--- src/rtl/pipe_output_merger.sv ---
// rtl/pipe_output_merger.sv - two-source FIFO buffering, round-robin merge and stall generation
module pipe_output_merger #(
    parameter int DATA_W = 32,
    parameter int DEPTH  = 4,
    parameter int CNT_W  = 16
) (
    input  logic              clk,
    input  logic              reset,
    input  logic [DATA_W-1:0] in_data_1,
    input  logic              in_valid_1,
    input  logic [DATA_W-1:0] in_data_2,
    input  logic              in_valid_2,
    output logic              global_stall,
    output logic [DATA_W-1:0] out_data,
    output logic              out_src,
    output logic              out_valid,
    input  logic              out_ready,
    output logic [CNT_W-1:0]  count_1,
    output logic [CNT_W-1:0]  count_2,
    output logic              overflow_err
);
    localparam int AW = $clog2(DEPTH);
    typedef logic [AW-1:0] ptr_t;
    typedef logic [AW:0]   occ_t;

    logic [DATA_W-1:0] mem_q [2][DEPTH];
    logic [DATA_W-1:0] in_data [2];
    ptr_t              wr_ptr_q [2];
    ptr_t              wr_ptr_d [2];
    ptr_t              rd_ptr_q [2];
    ptr_t              rd_ptr_d [2];
    occ_t              occ_q [2];
    occ_t              occ_d [2];
    logic [CNT_W-1:0]  cnt_q [2];
    logic [CNT_W-1:0]  cnt_d [2];
    logic              stall_q, stall_d;
    logic              rr_q, rr_d;
    logic              ovf_q, ovf_d;
    logic [1:0]        in_valid, push, wr_en, pop, nonempty, full;
    logic              sel;
    logic              xfer;

    assign in_valid   = {in_valid_2, in_valid_1};
    assign in_data[0] = in_data_1;
    assign in_data[1] = in_data_2;

    // Arbitration depends only on register state, never on out_ready
    always_comb begin
        for (int k = 0; k < 2; k++) begin
            nonempty[k] = (occ_q[k] != occ_t'(0));
            full[k]     = (occ_q[k] == occ_t'(DEPTH));
        end
        if (nonempty[0] && nonempty[1]) begin
            sel = rr_q;
        end else begin
            sel = nonempty[1];
        end
    end

    assign out_valid = |nonempty;
    assign out_src   = sel;
    assign out_data  = mem_q[sel][rd_ptr_q[sel]];
    assign xfer      = out_valid && out_ready;

    always_comb begin
        stall_d = 1'b0;
        ovf_d   = ovf_q;
        for (int k = 0; k < 2; k++) begin
            push[k]     = in_valid[k] && !stall_q;
            wr_en[k]    = push[k] && !full[k];
            pop[k]      = xfer && ((k == 0) ? !sel : sel);
            occ_d[k]    = occ_q[k] + occ_t'(wr_en[k]) - occ_t'(pop[k]);
            wr_ptr_d[k] = wr_en[k] ? wr_ptr_q[k] + ptr_t'(1) : wr_ptr_q[k];
            rd_ptr_d[k] = pop[k] ? rd_ptr_q[k] + ptr_t'(1) : rd_ptr_q[k];
            cnt_d[k]    = (push[k] && (cnt_q[k] != '1)) ? cnt_q[k] + 1'b1 : cnt_q[k];
            if (occ_d[k] >= occ_t'(DEPTH - 1)) begin
                stall_d = 1'b1;
            end
            if (push[k] && full[k]) begin
                ovf_d = 1'b1;
            end
        end
        // A refused word pins the choice so out_* stays stable until taken
        if (xfer) begin
            rr_d = !sel;
        end else if (out_valid) begin
            rr_d = sel;
        end else begin
            rr_d = rr_q;
        end
    end

    always_ff @(posedge clk or posedge reset) begin
        if (reset) begin
            for (int k = 0; k < 2; k++) begin
                wr_ptr_q[k] <= '0;
                rd_ptr_q[k] <= '0;
                occ_q[k]    <= '0;
                cnt_q[k]    <= '0;
            end
            stall_q <= 1'b0;
            rr_q    <= 1'b0;
            ovf_q   <= 1'b0;
        end else begin
            for (int k = 0; k < 2; k++) begin
                wr_ptr_q[k] <= wr_ptr_d[k];
                rd_ptr_q[k] <= rd_ptr_d[k];
                occ_q[k]    <= occ_d[k];
                cnt_q[k]    <= cnt_d[k];
            end
            stall_q <= stall_d;
            rr_q    <= rr_d;
            ovf_q   <= ovf_d;
        end
    end

    always_ff @(posedge clk) begin
        for (int k = 0; k < 2; k++) begin
            if (wr_en[k]) begin
                mem_q[k][wr_ptr_q[k]] <= in_data[k];
            end
        end
    end

    assign global_stall = stall_q;
    assign count_1      = cnt_q[0];
    assign count_2      = cnt_q[1];
    assign overflow_err = ovf_q;
endmodule

--- config.mk ---
export PLATFORM = asap7
export DESIGN_NAME = pipe_output_merger
export DESIGN_NICKNAME = d
export VERILOG_FILES = /design/src/rtl/pipe_output_merger.sv
export SDC_FILE = /design/constraint.sdc
export NUM_CORES = 1
export LEC_CHECK = 0
export ABC_AREA = 1
export CAP_MARGIN = 20
export CORE_MARGIN = 3
export CORE_UTILIZATION = 45
export CORNER = TC
export CTS_BUF_LIST = BUFx4_ASAP7_75t_R
export DETAILED_ROUTE_END_ITERATION = 10
export DONT_BUFFER_PORTS = 1
export PLACE_DENSITY = 0.7
export SYNTH_ARGS = -nofsm -noshare
export SYNTH_HDL_FRONTEND = slang
export SYNTH_SLANG_ARGS = --single-unit
--- constraint.sdc ---
# times in ps, capacitances in fF
create_clock -name clk -period 495 [get_ports clk]
set_input_delay 99 -clock clk [delete_from_list [all_inputs] [get_ports clk]]
set_output_delay 99 -clock clk [all_outputs]
set_load 5 [all_outputs]
==> flow_summary.ini <==
[synthesis]
synth_warnings = 1
synth_ff_type = DFFHQNx1
synth_compound_area_share_pct = 30.3
async_flop_share_pct = 16.1
yosysSeqAreaShare_pct = 43.4
yosysUniqueCellTypes = 34
postSynthCellCount = 1613
synth-seq-cells = 305
syn-cell-area_um2 = 215
synth_top_area_share_pct = 34.7
synthAdderAreaFrac_pct = 0.190
yosys.area.top_type = DFFHQNx1
synth.avg_cell_area_um2 = 0.133
synthSimpleGateAreaFrac_pct = 17.2
synth_xor_area_share_pct = 2.69
synth_comb_area_leader = compound AO/OA/AOI/OAI gates
netlist_top_cells_area = DFFHQNx1 (35%), AO21x1 (19%), NOR2x1 (12%)

[final_layout]
antenna_cells = 0
design_area_um2 = 236
regArea_um2 = 93.2
finalNetCount = 1789
fill_cells = 2362
area_delta_synth_final_pct = 9.82
drive_gt1_share_pct = 23.2
multi_input_comb_area_um2 = 110

[floorplanning]
coreArea_um2 = 471
rows = 80
die_w_um = 27.9
fp.dieH_um = 27.9
start_util_pct = 45.6
pin_count = 137
die_area_um2 = 776

[routing]
dr_wl_m3_um = 2270
first_pass_iters = 4
m4_length_um = 621
remaining_drc_errors = 0
ant_nets = 0
dr.first_iter.drc_count = 229
avgRoutedWirePerCell_um = 2.59
drt-total-wl_um = 4950
wirelength_m2_um = 1910
vias = 14600
viasPerCell = 7.59

[worst_setup_path]
path_class = reg -> out
max_stage_delay_ps = 68
cp-end-kind = output pin
crit_top_cell = NAND2x2
path_cells = INVx3 > OR3x1 > NAND2x2 > NAND2x2 > BUFx6f > BUFx10 > OA21x2 > AND2x2 > OAI22x1
cpMaxStageDelayCell = DFFASRHQNx1
startpoint_type = flip-flop
cp.arrival_ps = 465
cp.required_ps = 396
critPathBufInv = 3
cpLargestDelayFamily = simple AND/OR/NAND/NOR gates
worst-path-max-fanout = 66

[placed_design]
place.gp.congestion = 0.526
dpl_cell_area_um2 = 214
dp_hpwl_um = 2840
port_buffers = 0

[clocking]
clock_latency_ps = 104
clk_pin_slew_ps = 19
cts_root_buf = BUFx4
max-clock-path-buffers = 3
cts.sinks = 305
cts_made_buffers = 55
cts_max_level = 2
cts_tree = done

[timing]
relSlewSlack_pct = 32.5
fmax_mhz = 1770
clock-skew-final_ps = 9.36
hold_viol = 0
maxSlewViolCount = 0
setup_violations = 32
fin_ws_ps = -68.8
worst_slew_pin_slew_ps = 216
rsz0062_at_grt = yes
period_share_pct = 114
period_needed_ps = 564

[run]
maxCapViolations = 0

[status]
outcome = finished with violations
violations = setup timing

[global_routing]
grt_pass1_wl_um = 7250
track_usage_pct = 7.22
grt.overflow.total = 0
grt_max_degree = 129
grt_pass1_vias = 13200

[min_path]
hp-class = in -> reg
==> flip-flops by register name, indices dropped and copies added, names as in the netlist <==
signal,cells
overflow_err,1
count_1,16
wr_ptr_q,4
rd_ptr_q,4
occ_q,6
global_stall,1
rr_q,1
count_2,16
mem_q,256
==> logic make-up (layout without fill, tap and decap cells) <==
group	count (synthesis)	in the layout
AO/OA/AOI/OAI	680	680
AND/OR/NAND/NOR	409	409
flip-flops	305	305
buffers and inverters	180	275
XOR/XNOR	36	36
adder cells (fa/ha/maj)	2	2
other	1	49
==> stage by stage <==
step	setup WS, ps	utilization (%)	hold slack, ps	instances	setup TNS, ps
2_1_floorplan	72.5	-	60.4	1661	0
3_3_place_gp	23.2	45.3	62.8	1718	0
3_5_place_dp	13.6	45.3	64.1	1718	0
4_1_cts	-52.3	49.3	0.511	1892	-1453
5_1_grt	-70.5	50.1	3.96	1916	-2159
6_report	-68.8	50.1	15.5	1916	-1642
==> cells in the final DEF, fill, tap and decap left out, types with 8 or more instances in the layout <==
master	count
NAND2x2	32
OA21x2	79
BUFx12f	12
AND2x2	22
OAI21x1	127
DFFHQNx1	256
BUFx6f	15
XOR2x2	31
INVx1	48
BUFx2	65
INVx2	12
DFFASRHQNx1	49
AO21x1	449
AND3x1	19
BUFx4	87
NOR2x1	294
AOI21x1	13
BUFx3	21
TIEHIx1	49
NAND3x1	8
NAND2x1	20
==> final cells by class <==
type / count / share of cell area (%)
clock inverters: 9 / 0.235
repair inverters: 1 / 0.0494
well taps: 160 / 1.98
inverters: 57 / 1.17
clock buffers: 86 / 3.72
repair buffers: 122 / 5.89
tie cells: 49 / 0.908
flip-flops and latches: 305 / 39.5
multi-input cells: 1127 / 46.6
==> Yosys cell counts, types with 13 or more instances <==
library cell  count
OAI21x1         127
DFFHQNx1        256
NOR2x1          294
BUFx3            19
AND3x1           19
NAND2x1          47
AND2x2           22
OA21x2           79
AOI21x1          13
XOR2x2           31
BUFx2            91
AO21x1          455
INVx1            50
DFFASRHQNx1      49
==> layer usage <==
metal  GRT usage, %  part of all wire (%)
M2             16.3                    39
M3             13.8                    46
M4             3.45                    13
M5             1.60                   3.1
M6                0                     0
M7                0                     0
==> repair_timing <==
item                                    CTS  global route
pin swaps                                10            40
cloned                                    3            11
endpoints found under the setup margin   32            32
setup buffers                            12            12
resized for setup                        65            32
hold endpoints to repair                256             1
hold buffers                             64             1
==> path summary, 6_finish.rpt <==
path	start	endpoint	slack (ps)	cells after the start
max in group asynchronous	reset	rd_ptr_q[3]	423	1
min in group asynchronous	reset	count_2[4]	27	1
max reg2reg	occ_q[1]	global_stall	68	15
min	out_ready	rd_ptr_q[0]	16	2
max	occ_q[4]	out_data[18]	-69	9
min reg2reg	count_2[15]	count_2[14]	61	1
==> worst reg2reg max path: cells and delay by family (launching register included) <==
kind / cells / stage delay, ps
flops: 1 / 65
fa+ha+maj: 1 / 24
xor+xnor: 2 / 79
simple gates: 6 / 126
buf+inv: 6 / 111
Power is left out: the tool's default activity adds up to more than one toggle a clock period on the data nets, which glitch-free logic cannot reach.
